==> src/rtl/rx_fifo_pkg.sv <==
// rx_fifo_pkg: shared constants, UART register map and FIFO operation decode for the rx_fifo slice
package rx_fifo_pkg;
  localparam int RX_FIFO_DEPTH = 16;
  typedef enum logic [3:0] {
    TX_RDY = 4'h0,
    TX_DAT = 4'h1,
    RX_RDY = 4'h2,
    RX_DAT = 4'h3,
    RX_CNT = 4'h4,
    RX_ERR = 4'h5
  } uart_reg_e;
  typedef enum logic [2:0] {
    OP_IDLE,
    OP_PUSH,
    OP_POP,
    OP_BOTH,
    OP_BYPASS,
    OP_DROP
  } fifo_op_e;
  // A push into a full FIFO still lands when a pop frees a slot in the same cycle.
  function automatic fifo_op_e fifo_op(input logic wr, input logic rd, input logic empty, input logic full);
    return (wr & rd & empty) ? OP_BYPASS :
           (wr & rd)         ? OP_BOTH   :
           (wr & full)       ? OP_DROP   :
           wr                ? OP_PUSH   :
           (rd & !empty)     ? OP_POP    : OP_IDLE;
  endfunction
endpackage

==> src/rtl/rx_fifo_if.sv <==
// rx_fifo_if: producer/consumer bus of the receive FIFO
interface rx_fifo_if #(parameter int DEPTH = 16);
  localparam int ADDR_W = $clog2(DEPTH);
  logic              i_wr;
  logic [7:0]        i_data;
  logic              i_rd;
  logic              i_clr_ovr;
  logic [7:0]        o_data;
  logic              o_empty;
  logic              o_full;
  logic [ADDR_W:0]   o_count;
  logic              o_overrun;
  modport slave (
    input  i_wr, i_data, i_rd, i_clr_ovr,
    output o_data, o_empty, o_full, o_count, o_overrun
  );
  modport master (
    output i_wr, i_data, i_rd, i_clr_ovr,
    input  o_data, o_empty, o_full, o_count, o_overrun
  );
endinterface

==> src/rtl/rx_fifo_mem.sv <==
// rx_fifo_mem: DEPTH x 8 storage with one sync write port and one registered read port
module rx_fifo_mem #(
  parameter int DEPTH  = 16,
  parameter int ADDR_W = $clog2(DEPTH)
) (
  input  logic              i_clk,
  input  logic              i_rst,
  input  logic              i_we,
  input  logic [ADDR_W-1:0] i_waddr,
  input  logic [7:0]        i_wdata,
  input  logic              i_re,
  input  logic [ADDR_W-1:0] i_raddr,
  output logic [7:0]        o_rdata
);
  logic [7:0] mem [DEPTH];
  always_ff @(posedge i_clk) begin
    if (i_we) mem[i_waddr] <= i_wdata;
  end
  // Same-address read and write return the old byte, which is what a full FIFO pop needs.
  always_ff @(posedge i_clk) begin
    if (i_rst) o_rdata <= 8'h00;
    else if (i_re) o_rdata <= mem[i_raddr];
  end
endmodule

==> src/rtl/rx_fifo.sv <==
// rx_fifo: byte FIFO between serial_rx and the UART register interface, with bypass and sticky overrun
module rx_fifo
  import rx_fifo_pkg::*;
#(
  parameter int DEPTH = RX_FIFO_DEPTH
) (
  input  logic     i_clk,
  input  logic     i_rst,
  rx_fifo_if.slave bus
);
  localparam int ADDR_W = $clog2(DEPTH);
  localparam logic [ADDR_W:0] FULL_CNT = (ADDR_W+1)'(DEPTH);
  localparam logic [ADDR_W:0] CNT_ONE = (ADDR_W+1)'(1);
  localparam logic [ADDR_W-1:0] PTR_ONE = ADDR_W'(1);
  logic [ADDR_W-1:0] wr_ptr, rd_ptr;
  logic [ADDR_W:0]   count, count_nxt;
  logic [7:0]        mem_q, byp_q;
  logic              empty_q, full_q, overrun, sel_byp;
  logic              wr_en, rd_en, bypass, drop;
  fifo_op_e          op;
  always_comb begin
    op        = fifo_op(bus.i_wr, bus.i_rd, empty_q, full_q);
    wr_en     = (op == OP_PUSH) || (op == OP_BOTH);
    rd_en     = (op == OP_POP) || (op == OP_BOTH);
    bypass    = op == OP_BYPASS;
    drop      = op == OP_DROP;
    count_nxt = (op == OP_PUSH) ? count + CNT_ONE :
                (op == OP_POP)  ? count - CNT_ONE : count;
  end
  always_ff @(posedge i_clk) begin
    if (i_rst) begin
      wr_ptr  <= '0;
      rd_ptr  <= '0;
      count   <= '0;
      empty_q <= 1'b1;
      full_q  <= 1'b0;
      overrun <= 1'b0;
      sel_byp <= 1'b0;
      byp_q   <= 8'h00;
    end else begin
      if (wr_en) wr_ptr <= wr_ptr + PTR_ONE;
      if (rd_en) rd_ptr <= rd_ptr + PTR_ONE;
      count   <= count_nxt;
      empty_q <= count_nxt == '0;
      full_q  <= count_nxt == FULL_CNT;
      overrun <= drop | (overrun & ~bus.i_clr_ovr);
      if (bypass) byp_q <= bus.i_data;
      if (bypass | rd_en) sel_byp <= bypass;
    end
  end
  rx_fifo_mem #(.DEPTH(DEPTH), .ADDR_W(ADDR_W)) u_mem (
    .i_clk   (i_clk),
    .i_rst   (i_rst),
    .i_we    (wr_en),
    .i_waddr (wr_ptr),
    .i_wdata (bus.i_data),
    .i_re    (rd_en),
    .i_raddr (rd_ptr),
    .o_rdata (mem_q)
  );
  // o_data follows whichever source delivered the most recent successful pop.
  assign bus.o_data    = sel_byp ? byp_q : mem_q;
  assign bus.o_empty   = empty_q;
  assign bus.o_full    = full_q;
  assign bus.o_count   = count;
  assign bus.o_overrun = overrun;
endmodule

==> src/flat_wrapper.sv <==
// flat-port wrapper written by rule: the top's interface ports become plain ports
module rx_fifo_flat import rx_fifo_pkg::*;
#(
  parameter int DEPTH = RX_FIFO_DEPTH
)
  (i_clk, i_rst, bus_i_wr, bus_i_data, bus_i_rd, bus_i_clr_ovr, bus_o_data, bus_o_empty, bus_o_full, bus_o_count, bus_o_overrun);
  rx_fifo_if #(.DEPTH(DEPTH)) bus_i ();
  input  logic i_clk;
  input  logic i_rst;
  input wire logic [$bits(bus_i.i_wr)-1:0] bus_i_wr;
  input wire logic [$bits(bus_i.i_data)-1:0] bus_i_data;
  input wire logic [$bits(bus_i.i_rd)-1:0] bus_i_rd;
  input wire logic [$bits(bus_i.i_clr_ovr)-1:0] bus_i_clr_ovr;
  output wire logic [$bits(bus_i.o_data)-1:0] bus_o_data;
  output wire logic [$bits(bus_i.o_empty)-1:0] bus_o_empty;
  output wire logic [$bits(bus_i.o_full)-1:0] bus_o_full;
  output wire logic [$bits(bus_i.o_count)-1:0] bus_o_count;
  output wire logic [$bits(bus_i.o_overrun)-1:0] bus_o_overrun;
  assign bus_i.i_wr = bus_i_wr;
  assign bus_i.i_data = bus_i_data;
  assign bus_i.i_rd = bus_i_rd;
  assign bus_i.i_clr_ovr = bus_i_clr_ovr;
  assign bus_o_data = bus_i.o_data;
  assign bus_o_empty = bus_i.o_empty;
  assign bus_o_full = bus_i.o_full;
  assign bus_o_count = bus_i.o_count;
  assign bus_o_overrun = bus_i.o_overrun;
  rx_fifo #(.DEPTH(DEPTH)) u_core (.i_clk(i_clk), .i_rst(i_rst), .bus(bus_i));
endmodule
==> config.mk <==
export PLATFORM = asap7
export DESIGN_NAME = rx_fifo_flat
export DESIGN_NICKNAME = d
export VERILOG_FILES = /design/src/rtl/rx_fifo_pkg.sv /design/src/rtl/rx_fifo_if.sv /design/src/rtl/rx_fifo_mem.sv /design/src/rtl/rx_fifo.sv /design/src/flat_wrapper.sv
export SDC_FILE = /design/constraint.sdc
export NUM_CORES = 1
export LEC_CHECK = 0
export BUFFER_PORTS_ARGS = -buffer_cell BUFx2_ASAP7_75t_R
export CAP_MARGIN = 15
export CORE_ASPECT_RATIO = 2
export CORE_MARGIN = 1.2
export CORE_UTILIZATION = 48
export CORNER = TC
export CTS_CLUSTER_SIZE = 10
export DETAILED_ROUTE_END_ITERATION = 10
export MAX_ROUTING_LAYER = M5
export PLACE_DENSITY = 0.66
export RECOVER_POWER = 50
export SYNTH_ARGS = -nofsm -noshare
export SYNTH_HDL_FRONTEND = slang
export SYNTH_SLANG_ARGS = --single-unit
==> constraint.sdc <==
# times in ps, capacitances in fF
create_clock -name i_clk -period 318 [get_ports i_clk]
set_clock_uncertainty 20 [all_clocks]
set_input_delay 15.9 -clock i_clk [delete_from_list [all_inputs] [get_ports i_clk]]
set_output_delay 15.9 -clock i_clk [all_outputs]
set_load 1 [all_outputs]
==> impl_metrics.env, run 1 <==
export IMPL_fp_dieH_um=24.03
export IMPL_final_cell_mix="177 x NAND2x1, 159 x DFFHQNx1, 139 x OA21x2"
export IMPL_holdWs_ps=4.456
export IMPL_num_vias=7354
export IMPL_viasPerCell=6.918
export IMPL_fmax_mhz=3259
export IMPL_grt_pass1_vias=6861
export IMPL_crit_path_end_kind="flip-flop"
export IMPL_ys_ff_latch=161
export IMPL_power_total_uw=1922
export IMPL_path_clk_slew_ps=13
export IMPL_drt_iter0_drc=134
export IMPL_fin_tns_setup_ps=0
export IMPL_dp_final_hpwl_um=1761
export IMPL_max_slew_margin_rel_pct=65.17
export IMPL_status="finished clean"
export IMPL_mostFrequentLayoutCell="NAND2x1"
export IMPL_peakVddDrop_uv=6108
export IMPL_dieWidth_um=13.22
export IMPL_gp_congestion=0.6559
export IMPL_cts_max_level=4
export IMPL_io_pins=29
export IMPL_worstPathArrival_ps=350
export IMPL_numPortBuffers=28
export IMPL_drt_wl_total_um=2456
export IMPL_cpPeakStageDelay_ps=58
export IMPL_worstPathRequired_ps=361
export IMPL_drc=0
export IMPL_drive_above_1_share_pct=41.33
export IMPL_multiInputGateArea_um2=55.54
export IMPL_seq_area_um2=46.98
export IMPL_grt_use_total_pct=12.23
export IMPL_finalMaxSlewViolations=0
export IMPL_crit_path_start_kind="flip-flop"
export IMPL_numClockSinks=161
export IMPL_syn_nets=862
export IMPL_n_antenna_cell=0
export IMPL_nNetsFinal=909
export IMPL_die_area_um2=317.6
export IMPL_synthTopCellsByArea="DFFHQNx1 42%, NAND2x1 14%, OA21x2 13%, AND2x2 4.6%, AO21x1 4.0%"
export IMPL_dr_pass1_iters=4
export IMPL_synthDominantCellAreaShare_pct=41.80
export IMPL_ant_nets=0
export IMPL_area_growth_pct=11.07
export IMPL_setup_worst_path_class="flip-flop to flip-flop"
export IMPL_tightestPinTransition_ps=111.5
export IMPL_core_area_um2=229.2
export IMPL_path_cells="NAND3x1, OA31x2, OR4x1, BUFx2, NAND2x1, OA21x2"
export IMPL_rows=79
export IMPL_setup_viol=0
export IMPL_initial_utilization_pct=49.00
export IMPL_cts_tree="done"
export IMPL_overflow=0
export IMPL_path_max_fanout=19
export IMPL_syn_inst=849
export IMPL_fillers=1156
export IMPL_yosysWarnings=1
export IMPL_cpMaxStageDelayCell="DFFHQNx1"
export IMPL_yosysSeqAreaShare_pct=41.80
export IMPL_drv_cap=0
export IMPL_grt_max_degree=29
export IMPL_final_hold_viol_count=0
export IMPL_synth_cell_types=32
export IMPL_avgSynthCellArea_um2=0.1323
export IMPL_min_period_ps=306.8
export IMPL_grt_pass1_wl_um=3737
export IMPL_clkLatencyLatePin_ps=83
export IMPL_synthesis_area_um2=112.3
export IMPL_synth_top_area_cell="DFFHQNx1"
export IMPL_clock_path_buffers=2
export IMPL_wl_per_cell_um=2.310
export IMPL_p_leak_uw=0.1194
export IMPL_fin_crit_sh_pct=96.49
export IMPL_cts_made_buffers=17
export IMPL_cts_root_buf="BUFx8"
export IMPL_hold_path_class="input port to flip-flop"
export IMPL_power_density_nw_per_um2=15400
export IMPL_cts_setup_buffers=0
export IMPL_rsz0062_at_grt="false"
-- per-stage QoR --
step	instance area (µm²)	std cells	utilization (%)	setup slack, ps
after floorplan	112.3	849	-	20.09
after global placement	114.7	997	50.02	27.95
after detailed placement	114.7	997	50.02	22.46
after CTS	125.0	1063	54.52	3.890
after global routing	124.7	1063	54.42	5.666
final	124.7	1063	54.42	11.17
-- sequential cells by signal, indices dropped and copies added (netlist names) --
signal	flops
u_core.bus.o_empty	1
u_core.u_mem.mem	128
u_core.bus.o_overrun	1
u_core.byp_q	8
u_core.bus.o_full	1
u_core.bus.o_count	5
u_core.u_mem.o_rdata	8
u_core.sel_byp	1
u_core.wr_ptr	4
u_core.rd_ptr	4
-- worst max-delay path, delay by kind of cell (launching register included) --
family	cells	cell delay (ps)
AOI/OAI and AO/OA	2	76
buffers and inverters	1	43
and+or+nand+nor	3	79
DFF	1	58
-- logic make-up (layout without fill, tap and decap cells) --
logic type / after synthesis / after routing / share of synthesized area (%)
simple gates: 318 / 318 / 25.25
compound gates: 244 / 244 / 23.06
xor+xnor: 8 / 8 / 1.142
flops: 161 / 161 / 41.80
buf+inv: 118 / 174 / 8.750
-- power breakdown --
part           internal, µW  total [µW]  switching, µW
clock network           495         743            247
logic                   216         373            157
registers               738         806           67.4
-- final cells by class --
| type | count | area share [%] |
|---|---|---|
| sequential | 161 | 37.66 |
| inverter | 43 | 1.543 |
| multi-input combinational | 570 | 44.52 |
| timing repair buffer | 103 | 6.545 |
| tap | 158 | 3.693 |
| clock buffer | 28 | 6.043 |
-- repair_timing --
action                     CTS  global route
hold endpoints to repair   154             0
gates resized for setup      0             1
hold buffers                38             0
setup endpoints to repair    0             2
-- cell usage after synthesis (all sizes together) --
master  instances
OA21          139
NAND3           1
OR2             5
AND2           59
AOI21           2
OR4            17
AO22            2
AOI22          18
OA211          24
XNOR2           7
AO32            1
AO21           51
XOR2            1
OAI22           1
NAND2         177
OAI21           2
AND4            7
OR5             4
AND3           18
BUF            75
OR3            21
INV            43
AO221           1
OA31            1
NOR2            9
AO31            2
DFFHQN        161
-- final timing paths --
path	end	start	depth (start not counted)	slack [ps]
worst max register to register	u_core.u_mem.mem[2][3]	u_core.bus.o_empty	6	11
worst max-delay path	u_core.u_mem.mem[2][3]	u_core.bus.o_empty	6	11
worst min register to register	u_core.u_mem.mem[10][5]	u_core.u_mem.mem[10][5]	2	45
worst min-delay path	u_core.u_mem.mem[10][6]	bus_i_data[6]	4	4
-- routing by layer --
metal	track usage, %	vias up	wire length [µm]
M5	2.617	0	50
M6	-	0	0
M2	17.64	4128	832
M1	-	2926	-
M7	-	-	0
M4	1.610	31	120
M3	22.89	269	1453
Power figures use the tool's default switching activity.
==> run 2, diff against run 1 <==
ABC_AREA = 1   (was default)
==> impl_metrics.env, run 2 <==
export IMPL_initial_utilization_pct=49.18
export IMPL_synthTopCellsByArea="DFFHQNx1 38%, AO21x1 14%, NAND2x1 8.0%, OR4x1 7.8%, NAND2x2 4.5%"
export IMPL_path_clk_slew_ps=13
export IMPL_min_period_ps=306.1
export IMPL_worstPathRequired_ps=362
export IMPL_yosysSeqAreaShare_pct=37.56
export IMPL_clkLatencyLatePin_ps=81
export IMPL_ant_nets=0
export IMPL_io_pins=29
export IMPL_final_hold_viol_count=0
export IMPL_synth_common_cells="203 x AO21x1, 161 x DFFHQNx1, 114 x NAND2x1"
export IMPL_fin_crit_sh_pct=96.27
export IMPL_crit_path_end_kind="flip-flop"
export IMPL_cts_made_buffers=17
export IMPL_fin_tns_setup_ps=0
export IMPL_viasPerCell=7.536
export IMPL_final_cell_mix="203 x AO21x1, 161 x DFFHQNx1, 116 x NAND2x1"
export IMPL_path_max_fanout=21
export IMPL_avgSynthCellArea_um2=0.1288
export IMPL_grt_pass1_wl_um=4480
export IMPL_stdcell_count=1191
export IMPL_cts_tree="done"
export IMPL_nNetsFinal=1027
export IMPL_fmax_mhz=3266
export IMPL_setup_viol=0
export IMPL_p_leak_uw=0.1314
export IMPL_hold_path_class="input port to flip-flop"
export IMPL_grt_pass1_vias=8234
export IMPL_async_reset_ff_share_pct=0
export IMPL_cts_root_buf="BUFx8"
export IMPL_m2_length_um=1038
export IMPL_largest_register_ffs=128
export IMPL_mostFrequentLayoutCell="AO21x1"
export IMPL_grt_use_total_pct=13.35
export IMPL_synthesis_area_um2=125.0
export IMPL_worstPathArrival_ps=350
export IMPL_fp_dieH_um=25.22
export IMPL_drive_above_1_share_pct=24.88
export IMPL_peakVddDrop_uv=4818
export IMPL_overflow=0
export IMPL_yosysWarnings=1
export IMPL_crit_path_start_kind="flip-flop"
export IMPL_area_growth_pct=10.43
export IMPL_core_area_um2=254.1
export IMPL_drt_iter0_drc=206
export IMPL_drv_cap=0
export IMPL_reg_top3="u_core.u_mem.mem: 128 flops, u_core.byp_q: 8 flops, u_core.u_mem.o_rdata: 8 flops"
export IMPL_dieWidth_um=13.81
export IMPL_drt_wl_total_um=2929
export IMPL_power_density_nw_per_um2=12780
export IMPL_fillers=1350
export IMPL_clock_path_buffers=2
export IMPL_wl_per_cell_um=2.459
export IMPL_gp_congestion=0.6018
export IMPL_synth_top_area_cell="DFFHQNx1"
export IMPL_cts_max_level=4
export IMPL_n_antenna_cell=0
export IMPL_max_slew_margin_rel_pct=47.48
export IMPL_rows=83
export IMPL_num_vias=8975
export IMPL_status="finished clean"
export IMPL_die_area_um2=348.2
export IMPL_largest_register="u_core.u_mem.mem"
export IMPL_cts_setup_buffers=0
export IMPL_syn_inst=970
export IMPL_drc=0
export IMPL_routed_wl_m3_um=1662
export IMPL_dp_cells=1115
export IMPL_ys_ff_latch=161
export IMPL_setup_worst_path_class="flip-flop to flip-flop"
export IMPL_grt_max_degree=39
export IMPL_fin_util_pct=54.31
export IMPL_synth_flop_cell="DFFHQNx1"
export IMPL_numPortBuffers=28
export IMPL_route_m4_wl_um=176
export IMPL_synthDominantCellAreaShare_pct=37.56
export IMPL_synth_cell_types=33
export IMPL_syn_nets=983
export IMPL_dr_pass1_iters=6
export IMPL_tightestPinTransition_ps=168.1
export IMPL_yosysMostFrequentCell="AO21x1"
export IMPL_finalMaxSlewViolations=0
export IMPL_numClockSinks=161
export IMPL_rsz0062_at_grt="false"
export IMPL_dp_final_hpwl_um=1882
-- run 2: repair_timing --
item                                    4_1_cts  5_1_grt
hold endpoints to repair                     28        0
gates resized for setup                       0        1
hold buffers                                 46        0
endpoints found under the setup margin        0        5
-- run 2: routing by layer --
metal / up-vias / GRT usage [%] / share of wire (%)
M1: 3452 / - / -
M2: 5036 / 21.03 / 35
M3: 452 / 23.78 / 57
M4: 35 / 1.747 / 6.0
M5: 0 / 2.487 / 1.7
M6: 0 / - / 0
M7: - / - / 0
-- run 2: cells by family after synthesis --
logic type,after synthesis,synth area share (%)
and+or+nand+nor,334,27.64
AOI/OAI and AO/OA,313,25.41
DFF,161,37.56
buffers and inverters,158,8.878
xor gates and xnor gates,4,0.5133
-- run 2: where the power goes --
group | switching [µW] | internal (µW) | leakage (µW)
sequential | 37.8 | 719 | 0.0350
combinational | 177 | 153 | 0.0861
clock | 250 | 427 | 0.0103
total | 465 | 1300 | 0.131
-- run 2: final timing paths --
check / slack, ps / endpoint / start / depth (start not counted)
max: 12 / u_core.u_mem.mem[15][6] / u_core.bus.o_empty / 9
min: 5 / u_core.sel_byp / bus_i_rd / 5
max reg2reg: 12 / u_core.u_mem.mem[15][6] / u_core.bus.o_empty / 9
min reg2reg: 44 / u_core.u_mem.mem[12][5] / u_core.u_mem.mem[12][5] / 2
-- run 2: through the flow --
stage / worst slack, ps / hold WS, ps / instance area (µm²) / power, µW
after floorplan: 18.08 / 5.129 / 125.0 / 1057
after detailed placement: 21.45 / 24.86 / 128.2 / 1095
final: 11.85 / 5.200 / 138.0 / 1764
after global routing: 3.275 / 4.840 / 138.0 / 1805
after CTS: 4.819 / 1.191 / 138.3 / 1772
after global placement: 23.98 / 24.67 / 128.2 / 1093
-- run 2: layout make-up --
cell class	instances	area, µm²	share of cell area, %
clock inverters	2	0.1750	0.1268
clock buffers	28	6.634	4.807
inverters	64	2.872	2.081
repair buffers	119	9.725	7.046
multi-input cells	651	66.82	48.42
flip-flops and latches	161	46.95	34.02
well taps	166	4.841	3.507
-- run 2: worst max-delay path, cell delays in order, from the launching register on --
cell and delay, ps:
DFFHQNx1 60, NAND2x2 13, BUFx6f 29, OA21x2 37, NOR2x2 20, NAND2x2 22
BUFx6f 30, NAND2x1 12, OA21x2 23, BUFx2 17
